$ cat src/rtl/inst_fetch_unit.sv
// Instruction-fetch stage: owns the PC, issues one word read per cycle to a
// latency-1 instruction memory and buffers returned words in a prefetch queue.
//
//   state   | meaning
//   --------+------------------------------------------------------------
//   ST_BOOT | single idle cycle after reset release, no request issued
//   ST_RUN  | issue one request per cycle while queue has room
//   ST_HALT | no new requests; in-flight response and decode drain continue
module inst_fetch_unit #(
  parameter int unsigned       ADDR_W     = 32,
  parameter int unsigned       INSTR_W    = 32,
  parameter logic [ADDR_W-1:0] RESET_PC   = '0,
  parameter int unsigned       PC_STEP    = 4,
  parameter int unsigned       FIFO_DEPTH = 4
) (
  input  logic               clk_i,
  input  logic               rst_ni,
  output logic               imem_req_o,
  output logic [ADDR_W-1:0]  imem_addr_o,
  input  logic [INSTR_W-1:0] imem_rdata_i,
  input  logic               redirect_i,
  input  logic [ADDR_W-1:0]  redirect_pc_i,
  input  logic               halt_i,
  output logic               out_valid_o,
  input  logic               out_ready_i,
  output logic [INSTR_W-1:0] out_instr_o,
  output logic [ADDR_W-1:0]  out_pc_o,
  output logic [ADDR_W-1:0]  out_npc_o,
  output logic               busy_o
);

  localparam int unsigned       PTR_W = $clog2(FIFO_DEPTH);
  localparam int unsigned       CNT_W = PTR_W + 1;
  localparam int unsigned       OCC_W = CNT_W + 1;
  localparam logic [ADDR_W-1:0] STEP  = ADDR_W'(PC_STEP);
  localparam logic [OCC_W-1:0]  DEPTH = OCC_W'(FIFO_DEPTH);

  typedef enum logic [1:0] {ST_BOOT, ST_RUN, ST_HALT} state_e;

  state_e             state_q, state_d;
  logic [ADDR_W-1:0]  pc_q, pc_d;
  logic [ADDR_W-1:0]  req_pc_q, req_pc_d;
  logic               inflight_q, inflight_d;
  logic [PTR_W-1:0]   wr_ptr_q, wr_ptr_d;
  logic [PTR_W-1:0]   rd_ptr_q, rd_ptr_d;
  logic [CNT_W-1:0]   count_q, count_d;

  logic [INSTR_W-1:0] instr_mem_q [FIFO_DEPTH];
  logic [ADDR_W-1:0]  pc_mem_q    [FIFO_DEPTH];
  logic [ADDR_W-1:0]  npc_mem_q   [FIFO_DEPTH];

  logic               push, pop, issue, not_empty;
  logic [OCC_W-1:0]   occupancy;

  assign not_empty = (count_q != '0);
  // An outstanding request already owns a queue slot, so it counts as occupied.
  assign occupancy = {1'b0, count_q} + {{CNT_W{1'b0}}, inflight_q};

  always_comb begin
    state_d    = state_q;
    pc_d       = pc_q;
    req_pc_d   = req_pc_q;
    inflight_d = 1'b0;
    wr_ptr_d   = wr_ptr_q;
    rd_ptr_d   = rd_ptr_q;
    count_d    = count_q;
    push       = 1'b0;
    pop        = not_empty & out_ready_i;
    issue      = (state_q == ST_RUN) & ~halt_i & ~redirect_i & (occupancy < DEPTH);

    case (state_q)
      ST_BOOT: state_d = halt_i ? ST_HALT : ST_RUN;
      ST_RUN:  state_d = halt_i ? ST_HALT : ST_RUN;
      ST_HALT: state_d = halt_i ? ST_HALT : ST_RUN;
      default: state_d = ST_BOOT;
    endcase

    if (redirect_i) begin
      // Flush everything; the response landing this cycle is simply not pushed.
      pc_d     = redirect_pc_i;
      wr_ptr_d = '0;
      rd_ptr_d = '0;
      count_d  = '0;
    end else begin
      push = inflight_q;
      if (push) wr_ptr_d = wr_ptr_q + PTR_W'(1);
      if (pop)  rd_ptr_d = rd_ptr_q + PTR_W'(1);
      case ({push, pop})
        2'b10:   count_d = count_q + CNT_W'(1);
        2'b01:   count_d = count_q - CNT_W'(1);
        default: count_d = count_q;
      endcase
      if (issue) begin
        pc_d       = pc_q + STEP;
        req_pc_d   = pc_q;
        inflight_d = 1'b1;
      end
    end
  end

  always_ff @(posedge clk_i or negedge rst_ni) begin
    if (!rst_ni) begin
      state_q    <= ST_BOOT;
      pc_q       <= RESET_PC;
      req_pc_q   <= RESET_PC;
      inflight_q <= 1'b0;
      wr_ptr_q   <= '0;
      rd_ptr_q   <= '0;
      count_q    <= '0;
    end else begin
      state_q    <= state_d;
      pc_q       <= pc_d;
      req_pc_q   <= req_pc_d;
      inflight_q <= inflight_d;
      wr_ptr_q   <= wr_ptr_d;
      rd_ptr_q   <= rd_ptr_d;
      count_q    <= count_d;
    end
  end

  always_ff @(posedge clk_i) begin
    if (push) begin
      instr_mem_q[wr_ptr_q] <= imem_rdata_i;
      pc_mem_q[wr_ptr_q]    <= req_pc_q;
      npc_mem_q[wr_ptr_q]   <= req_pc_q + STEP;
    end
  end

  assign imem_req_o  = issue;
  assign imem_addr_o = pc_q;
  assign out_valid_o = not_empty;
  // Head fields read as zero when the queue is empty.
  assign out_instr_o = not_empty ? instr_mem_q[rd_ptr_q] : '0;
  assign out_pc_o    = not_empty ? pc_mem_q[rd_ptr_q]    : '0;
  assign out_npc_o   = not_empty ? npc_mem_q[rd_ptr_q]   : '0;
  assign busy_o      = inflight_q | not_empty;

endmodule

$ cat config.mk
export PLATFORM = asap7
export DESIGN_NAME = inst_fetch_unit
export DESIGN_NICKNAME = d
export VERILOG_FILES = /design/src/rtl/inst_fetch_unit.sv
export SDC_FILE = /design/constraint.sdc
export NUM_CORES = 1
export LEC_CHECK = 0
export ABC_AREA = 1
export BUFFER_PORTS_ARGS = -buffer_cell BUFx2_ASAP7_75t_R
export CAP_MARGIN = 30
export CORE_UTILIZATION = 62
export CORNER = BC
export CTS_BUF_LIST = BUFx2_ASAP7_75t_R
export DETAILED_ROUTE_END_ITERATION = 16
export PLACE_DENSITY = 0.89
export SLEW_MARGIN = 25
export SYNTH_ARGS = -nofsm -noshare
export SYNTH_HDL_FRONTEND = slang
export SYNTH_SLANG_ARGS = --single-unit
$ cat constraint.sdc
# times in ps, capacitances in fF
create_clock -name clk_i -period 272 [get_ports clk_i]
set_input_delay 27.2 -clock clk_i [delete_from_list [all_inputs] [get_ports clk_i]]
set_output_delay 27.2 -clock clk_i [all_outputs]
set_load 2 [all_outputs]
==> results of run 1 <==
[stage by stage]
| step | setup slack [ps] | instance area (um2) | hold slack, ps | instances | setup TNS [ps] |
|---|---|---|---|---|---|
| 2_1_floorplan | 53.2 | 314 | 10.3 | 2422 | 0 |
| 3_3_place_gp | 51.6 | 328 | 34.1 | 2656 | 0 |
| 3_5_place_dp | 48.5 | 328 | 34.5 | 2656 | 0 |
| 4_1_cts | -14.1 | 366 | 0.0213 | 3123 | -903 |
| 5_1_grt | -27.5 | 371 | 0.514 | 3154 | -2236 |
| 6_report | -19.9 | 371 | 4.72 | 3154 | -1353 |
[worst max-delay path, cell delays in order, from the launching register on]
cell	delay (ps)
DFFASRHQNx1	46
BUFx6f	19
BUFx6f	19
BUFx12f	16
AO21x1	20
AO21x1	19
AOI21x1	10
BUFx3	18
[Yosys cell counts, drive strengths merged]
cell	count
AO22	1
OR3	4
XOR2	28
OR4	8
AND2	147
BUF	180
NAND2	66
OAI21	46
AO221	6
OR2	5
OA21	10
AOI21	210
AND3	22
INV	96
NAND3	15
TIEHI	1
DFFASRHQN	74
AO21	679
AND4	4
DFFHQN	376
NOR2	346
NOR3	3
AOI22	22
[final timing paths]
| path | start | end | slack, ps | depth (start not counted) |
|---|---|---|---|---|
| max | rd_ptr_q[0] | out_instr_o[22] | -20 | 7 |
| min | out_ready_i | rd_ptr_q[0] | 5 | 6 |
| max reg2reg | inflight_q | instr_mem_q[1][18] | 24 | 7 |
| min reg2reg | npc_mem_q[0][28] | npc_mem_q[0][28] | 35 | 1 |
| max in group asynchronous | rst_ni | req_pc_q[25] | 161 | 8 |
| min in group asynchronous | rst_ni | imem_addr_o[21] | 11 | 6 |
[power groups by stage]
| stage | logic [mW] | registers (mW) | clock network (mW) |
|---|---|---|---|
| floorplan | 3.50 | 3.65 | 0 |
| global placement | 4.50 | 3.72 | 0 |
| detailed placement | 4.54 | 3.73 | 0 |
| CTS | 5.10 | 3.63 | 1.45 |
| global route | 5.49 | 3.66 | 1.54 |
| finish | 5.32 | 3.64 | 1.48 |
[kinds of logic (layout without fill, tap and decap cells)]
group,Yosys count,in the layout,synth area share (%)
AO/OA/AOI/OAI,974,974,30.4
AND/OR/NAND/NOR,620,620,18.1
flip-flops,450,450,44.3
buffers and inverters,276,844,5.72
XOR/XNOR,28,28,1.45
other,1,74,0.0141
[sequential cells by signal (all words and copies together) (netlist names)]
signal,count
npc_mem_q,126
count_q,3
imem_addr_o,32
state_q,2
req_pc_q,32
instr_mem_q,128
inflight_q,1
wr_ptr_q,2
rd_ptr_q,2
pc_mem_q,122
[layout make-up]
class                   count  share of cell area, %
tie cells                  74                  0.873
multi-input cells        1622                   42.1
repair buffers            620                   15.0
flip-flops and latches    450                   37.1
repair inverters            3                 0.0472
clock inverters            14                  0.232
inverters                  96                   1.18
well taps                 164                   1.29
clock buffers             111                   2.18
[repair_timing]
| item | in CTS | in global routing |
|---|---|---|
| setup buffers | 16 | 12 |
| endpoints found under the setup margin | 98 | 98 |
| endpoints found under the hold margin | 243 | 20 |
| resized for setup | 137 | 27 |
| hold buffers | 311 | 9 |
| pin swaps | 27 | 28 |
| gates cloned | 15 | 8 |
[metal layers]
| layer | part of all wire [%] | vias to the layer above | GRT usage (%) |
|---|---|---|---|
| M1 | - | 9004 | - |
| M2 | 30 | 13100 | 34.5 |
| M4 | 15 | 337 | 4.37 |
| M3 | 51 | 2442 | 34.9 |
| M7 | 0 | - | 0 |
| M5 | 3.8 | 0 | 3.80 |
| M6 | 0 | 0 | 0 |
==> results_dict.tcl, run 1 <==
set metrics [dict create \
    worst_ir_drop_vdd_mv 12.0 \
    grt_pass1_wl_um 12200 \
    gp_congestion 0.578 \
    drtAntennaViolNets 0 \
    finalPower_mw 10.4 \
    max-clock-path-buffers 3 \
    cts_tree "built" \
    intPower_mw 6.31 \
    max_freq_mhz 3430 \
    via_per_inst 7.90 \
    die_y_um 24.4 \
    final_layout_size_suffix_gt1_share_pct 31.8 \
    power-per-cell-area_nw_per_um2 28200 \
    cts_htree_levels 3 \
    synthTopCellsByArea "DFFHQNx1, AO21x1, NOR2x1" \
    end_kind "output pin" \
    slew_violations 0 \
    syn_inst 2349 \
    route.m3.wl_um 4230 \
    netlist.area_leader.share_pct 35.3 \
    fillers 1954 \
    worst_slew_pin_slew_ps 124 \
    finish.utilization_pct 74.9 \
    coreArea_um2 495 \
    cp_max_fo 25 \
    final_common_cell "AO21x1" \
    holdCritPathClass "in2reg" \
    rsz0062_at_grt "yes" \
    finalSetupViolCount 97 \
    final_nets 3012 \
    grt_pass1_vias 23000 \
    leakagePower_nw 230 \
    port_buffers 199 \
    wl_per_cell_um 2.62 \
    violations "negative setup slack" \
    ctsRootBufferMaster "BUFx2" \
    drc 0 \
    p_switching_mw 4.12 \
    grt_max_degree 78 \
    first_pass_iters 5 \
    switching_share_pct 39.5 \
    power.share.clock_pct 14.2 \
    areaGrowthSynthToFinish_pct 19.3 \
    grt_use_total_pct 16.0 \
    drtIter0Drc 579 \
    final_cell_mix "AO21x1, BUFx2, DFFHQNx1, NOR2x1, AOI21x1" \
    pwr-share-comb_pct 51.0 \
    die_w_um 24.4 \
    crit_type "reg2out" \
    wl_um 8260 \
    dieArea_um2 595 \
    max_slew_margin_pct 61.2 \
    clk_pin_slew_ps 22 \
    ys_types 30 \
    critPathRequiredTime_ps 245 \
    cap_violations 0 \
    rows 82 \
    fin_ws_ps -19.9 \
    synth_area_per_cell_um2 0.132 \
    diodes 0 \
    fin_crit_ps 292 \
    fin_crit_sh_pct 107 \
    grt_overflow 0 \
    cts_made_buffers 76 \
    yosysTopAreaCell "DFFHQNx1" \
    hpwl_um 4510 \
    power_frac_seq_pct 34.9 \
    ys_ff_latch 450 \
    yosysSeqAreaShare_pct 44.3 \
    cp-start-kind "flip-flop" \
    hold_viol 0 \
    clkSinkCount 450 \
    dr_total_vias 24900 \
    start_util_pct 62.8 \
    worst-endpoint-arrival_ps 265 \
    register_area_um2 138 \
    wl_m2_um 2460 \
    worst_clock_skew_ps 12.7 \
    wl_m4_um 1260 \
    syn_area_um2 311 \
    ios 200 \
    status "finished, violations left" \
    multi_input_area_um2 156 \
    yosys_warnings 1 \
    clock_latency_ps 86 \
]
Note: power is estimated with default switching activity, not from simulation.
==> run 2, diff against run 1 <==
Clock period 272 ps to 313 ps, I/O delays scaled along.
==> run 2 against run 1 <==
Clock skew decreased by 3.8 ps. Worst hold slack improved by 4.1 ps. The run still ends with negative setup slack unresolved. Worst setup slack got worse by 22 ps. Largest cell class unchanged. First-iteration DRC count decreased by 5.4%. Via count decreased by 4.1%. Clock power decreased by 11%. Critical path type unchanged. Highest routed layer unchanged. Critical path depth decreased by 1.
==> results_dict.tcl, run 2 (synthesis results as in run 1) <==
set metrics [dict create \
    clkSinkCount 450 \
    first_pass_iters 4 \
    rsz0062_at_grt "yes" \
    port_buffers 199 \
    dieArea_um2 595 \
    largest_reg_flops 128 \
    violations "negative setup slack" \
    crit_chain "BUFx6f > BUFx24 > AO21x1 > AO21x1 > AOI21x1 > BUFx2" \
    drtAntennaViolNets 0 \
    dr_total_vias 23900 \
    fin_crit_sh_pct 114 \
    wl_per_cell_um 2.42 \
    cts_made_buffers 77 \
    final_cell_mix "AO21x1, BUFx2, DFFHQNx1, NOR2x1, AOI21x1" \
    holdPathStages 6 \
    final_nets 2936 \
    wl_um 7480 \
    fin_ws_ps -42.3 \
    slew_violations 0 \
    areaGrowthSynthToFinish_pct 15.5 \
    fin_crit_ps 355 \
    power-per-cell-area_nw_per_um2 24300 \
    grt_use_total_pct 14.9 \
    grt_pass1_vias 22100 \
    critical_path.top_delay_family "compound AO/OA/AOI/OAI gates" \
    crit_top_cell "AO21x1" \
    gp_congestion 0.575 \
    r2r_slack_ps 37 \
    grt_overflow 0 \
    end_kind "output pin" \
    r2r_cells 6 \
    hold_viol 0 \
    regMostFlops "instr_mem_q" \
    finalPower_mw 8.71 \
    cts_tree "built" \
    leakagePower_nw 213 \
    ctsRootBufferMaster "BUFx2" \
    crit_path_max_incr_delay_ps 44 \
    ios 200 \
    via_per_inst 7.74 \
    drc 0 \
    die_y_um 24.4 \
    critPathRequiredTime_ps 282 \
    final_layout_size_suffix_gt1_share_pct 30.3 \
    max_freq_mhz 2810 \
    coreArea_um2 495 \
    cp-start-kind "flip-flop" \
    worst_ir_drop_vdd_mv 12.4 \
    clock_latency_ps 83 \
    max-clock-path-buffers 3 \
    finish.utilization_pct 72.6 \
    critical_path_depth 6 \
    max_slew_margin_pct 11.8 \
    start_util_pct 62.8 \
    final_common_cell "AO21x1" \
    reg_top3 "instr_mem_q: 128 flops, npc_mem_q: 126 flops, pc_mem_q: 122 flops" \
    cap_violations 0 \
    setup_tns_ps -1307 \
    worst_clock_skew_ps 8.97 \
    clk_pin_slew_ps 20 \
    drtIter0Drc 548 \
    hpwl_um 4410 \
    die_w_um 24.4 \
    cts_htree_levels 3 \
    finalSetupViolCount 59 \
    worst_slew_pin_slew_ps 282 \
    worst-endpoint-arrival_ps 324 \
    crit_type "reg2out" \
    cp_max_fo 95 \
    cp_slowest_cell "DFFASRHQNx1" \
    holdCritPathClass "in2reg" \
    diodes 0 \
    rows 82 \
    grt_pass1_wl_um 11500 \
    path_buf_inv 3 \
    status "finished, violations left" \
    grt_max_degree 191 \
]
## run 2: layer usage
layer | up-vias | wire [um] | global-route usage, %
M1 | 8862 | - | -
M2 | 12700 | 2340 | 33.3
M3 | 2060 | 3830 | 32.1
M4 | 258 | 1050 | 3.23
M5 | 0 | 265 | 3.95
M6 | 0 | 0 | 0
M7 | - | 0 | 0
## run 2: path summary, 6_finish.rpt
path,startpoint,to
max in group asynchronous,rst_ni,imem_addr_o[4]
setup / recovery,rd_ptr_q[0],out_instr_o[2]
hold / removal,out_ready_i,rd_ptr_q[0]
hold reg to reg,npc_mem_q[2][28],npc_mem_q[2][28]
setup reg to reg,inflight_q,instr_mem_q[3][29]
min in group asynchronous,rst_ni,imem_addr_o[22]
## run 2: timing repair
item                       4_1_cts  5_1_grt
setup buffers                    3       10
setup endpoints to repair       81       94
gates resized for setup          5       10
pin swaps                        1       17
gates cloned                     2        1
hold buffers                   292        2
hold endpoints to repair       240       18
## run 2: cell type report
type / count / area, um2
inverters: 96 / 4.32
flip-flops and latches: 450 / 138
tie cells: 74 / 3.24
multi-input cells: 1623 / 156
clock buffers: 117 / 8.53
repair buffers: 544 / 43.4
clock inverters: 18 / 1.14
fillers: 2087 / 136
well taps: 164 / 4.78
repair inverters: 1 / 0.0583
## run 2: per-stage QoR
stage | instances | cell area, um2 | hold slack, ps | worst slack [ps]
after global placement | 2640 | 325 | 34.1 | 74.9
after global routing | 3087 | 359 | 0.0884 | -20.9
after detailed placement | 2640 | 325 | 34.5 | 73.4
after floorplan | 2422 | 314 | 14.4 | 90.1
after CTS | 3072 | 357 | 1.83 | 4.04
final | 3087 | 359 | 8.87 | -42.3
## run 2: report_power, final
part	total, mW	switching [mW]	leakage, nW	internal, mW
Clock	1.32	0.810	5.77	0.505
Combinational	4.23	2.30	150	1.93
Sequential	3.16	0.369	57.8	2.79
## run 2: worst min-delay path, cell delays in order
cell	delay, ps
BUFx2	10
BUFx2	11
BUFx2	14
NAND2x1	8
OA21x2	17
OA21x2	12
==> run 3, diff against run 2 <==
Settings changed: CELL_PAD_IN_SITES_DETAIL_PLACEMENT from default to 2, CELL_PAD_IN_SITES_GLOBAL_PLACEMENT from default to 2, CORE_UTILIZATION 62 to 41, PLACE_DENSITY 0.89 to 0.88.
==> run 3 against run 2 <==
The flow still finishes with violations (negative setup slack). Sequential power hardly changed. Final area is 2.3% higher. First-iteration DRC count is 14% lower. Global-route usage is 1.5 points lower. Non-clock buffer count is 39 higher. Worst setup slack worse by 7.9 ps. Clock power is 5% higher. Largest power group unchanged. Total power is 4.8% higher.
==> results_dict.tcl, run 3 (synthesis results as in run 1) <==
set metrics [dict create \
    status "finished, violations left" \
    violations "negative setup slack" \
    worst_clock_skew_ps 8.37 \
    max_freq_mhz 2750 \
    wl_m2_um 3590 \
    final_common_cell "AO21x1" \
    reg_top3 "instr_mem_q: 128 flops, npc_mem_q: 126 flops, pc_mem_q: 122 flops" \
    grt_use_total_pct 13.4 \
    pwr-share-comb_pct 50.0 \
    final_nets 2980 \
    fillers 4900 \
    top_layer_used "M5" \
    largest_reg_flops 128 \
    cts_htree_levels 3 \
    holdCritPathClass "in2reg" \
    leakagePower_nw 221 \
    max-clock-path-buffers 3 \
    grt_max_degree 96 \
    rsz0062_at_grt "yes" \
    grt_pass1_wl_um 14600 \
    route.m3.wl_um 5580 \
    clk_pin_slew_ps 24 \
    critPathRequiredTime_ps 282 \
    start_util_pct 41.5 \
    cp-start-kind "flip-flop" \
    switching_share_pct 40.7 \
    die_y_um 29.5 \
    grt_pass1_vias 24100 \
    drtAntennaViolNets 0 \
    worst_ir_drop_vdd_mv 8.62 \
    clkSinkCount 450 \
    diodes 0 \
    grt_overflow 0 \
    wl_m4_um 798 \
    fin_crit_sh_pct 116 \
    power_frac_seq_pct 34.9 \
    preCtsSetupSlack_ps 74.7 \
    gp_congestion 0.563 \
    cts_made_buffers 81 \
    worst_slew_pin_slew_ps 300 \
    final_cell_mix "AO21x1, BUFx2, DFFHQNx1, NOR2x1, AOI21x1" \
    finalInstanceArea_um2 367 \
    port_buffers 199 \
    final_layout_size_suffix_gt1_share_pct 31.3 \
    drc 0 \
    first_pass_iters 4 \
    dr_total_vias 24700 \
    max_slew_margin_pct 6.25 \
    p_switching_mw 3.72 \
    wl_um 10300 \
    ios 200 \
    intPower_mw 5.42 \
    clock_latency_ps 86 \
    hpwl_um 5410 \
    crit_type "reg2out" \
    worst-endpoint-arrival_ps 332 \
    fin_crit_ps 363 \
    wl_per_cell_um 3.19 \
    die_w_um 29.5 \
    finalSetupViolCount 54 \
    hold_viol 0 \
    via_per_inst 7.69 \
    coreArea_um2 750 \
    drtIter0Drc 470 \
    dpl-instance-area_um2 329 \
    slew_violations 0 \
    areaGrowthSynthToFinish_pct 18.2 \
    cap_violations 0 \
    ctsRootBufferMaster "BUFx2" \
    rows 101 \
    power-per-cell-area_nw_per_um2 24900 \
    cp_max_fo 95 \
    fin_ws_ps -50.2 \
    power.share.clock_pct 15.1 \
    regMostFlops "instr_mem_q" \
    dieArea_um2 872 \
    cts_tree "built" \
    end_kind "output pin" \
]
## run 3: cell count changes in the layout (fill, tap and decap cells not counted)
| cell | before | now |
|---|---|---|
| BUFx10 | 3 | 2 |
| BUFx12 | 0 | 1 |
| BUFx12f | 2 | 8 |
| BUFx16f | 3 | 4 |
| BUFx2 | 609 | 582 |
| BUFx3 | 27 | 92 |
| BUFx4f | 1 | 0 |
| BUFx6f | 14 | 18 |
| INVx2 | 15 | 10 |
| INVx3 | 1 | 2 |
| INVx4 | 4 | 3 |
| INVx5 | 1 | 0 |
## run 3: power by group through the flow
stage                     combinational (mW)  sequential, mW  clock [mW]
after floorplan                         3.05            3.18           0
after global placement                  3.97            3.24           0
after detailed placement                4.02            3.25           0
after CTS                               4.20            3.17        1.36
after global routing                    4.74            3.20        1.46
final                                   4.57            3.18        1.38
## run 3: repair_timing
action / in CTS / in global routing
pin swaps: 1 / 60
endpoints found under the hold margin: 241 / 14
resized for setup: 8 / 75
endpoints found under the setup margin: 97 / 97
setup buffers: 3 / 20
gates cloned: 2 / 7
hold buffers: 306 / 5
## run 3: stage by stage
stage                     hold slack, ps  power (mW)  std cells  setup TNS (ps)  utilization [%]
after floorplan                     14.4        6.22       2422               0                -
after global placement              34.1        7.21       2736               0             43.8
after detailed placement            34.5        7.28       2736               0             43.8
after CTS                          0.170        8.73       3184               0             48.2
after global routing                1.11        9.41       3218           -1457             49.0
final                               11.0        9.13       3218           -1610             49.0
## run 3: critical path, stage by stage (launching register included)
cell and delay (ps):
DFFASRHQNx1 47, BUFx12 31, AO21x1 41, AO21x1 18, AOI21x1 13, BUFx3 19
## run 3: per-layer routing
layer	global-route usage [%]	vias up
M7	0	-
M4	2.66	244
M3	30.9	1393
M2	28.2	14200
M6	0	0
M5	3.00	0
M1	-	8949
## run 3: final timing paths
kind,start,to,slack [ps],cells past startpoint
max,rd_ptr_q[1],out_pc_o[2],-50,5
min,redirect_pc_i[23],imem_addr_o[23],11,7
max reg2reg,inflight_q,instr_mem_q[3][3],1,7
min reg2reg,npc_mem_q[3][28],npc_mem_q[3][28],35,1
max in group asynchronous,rst_ni,imem_addr_o[2],219,7
min in group asynchronous,rst_ni,imem_addr_o[19],13,6
## run 3: layout make-up
cell class                 instances  area [um2]  share of cell area, %
multi-input combinational       1623         156                   42.5
sequential                       450         138                   37.5
timing repair buffer             583        48.8                   13.3
clock buffer                     126        9.19                   2.50
tap                              253        7.38                   2.01
inverter                          96        4.30                   1.17
tie                               74        3.24                  0.881
clock inverter                    11       0.685                  0.187
timing repair inverter             2       0.117                 0.0317
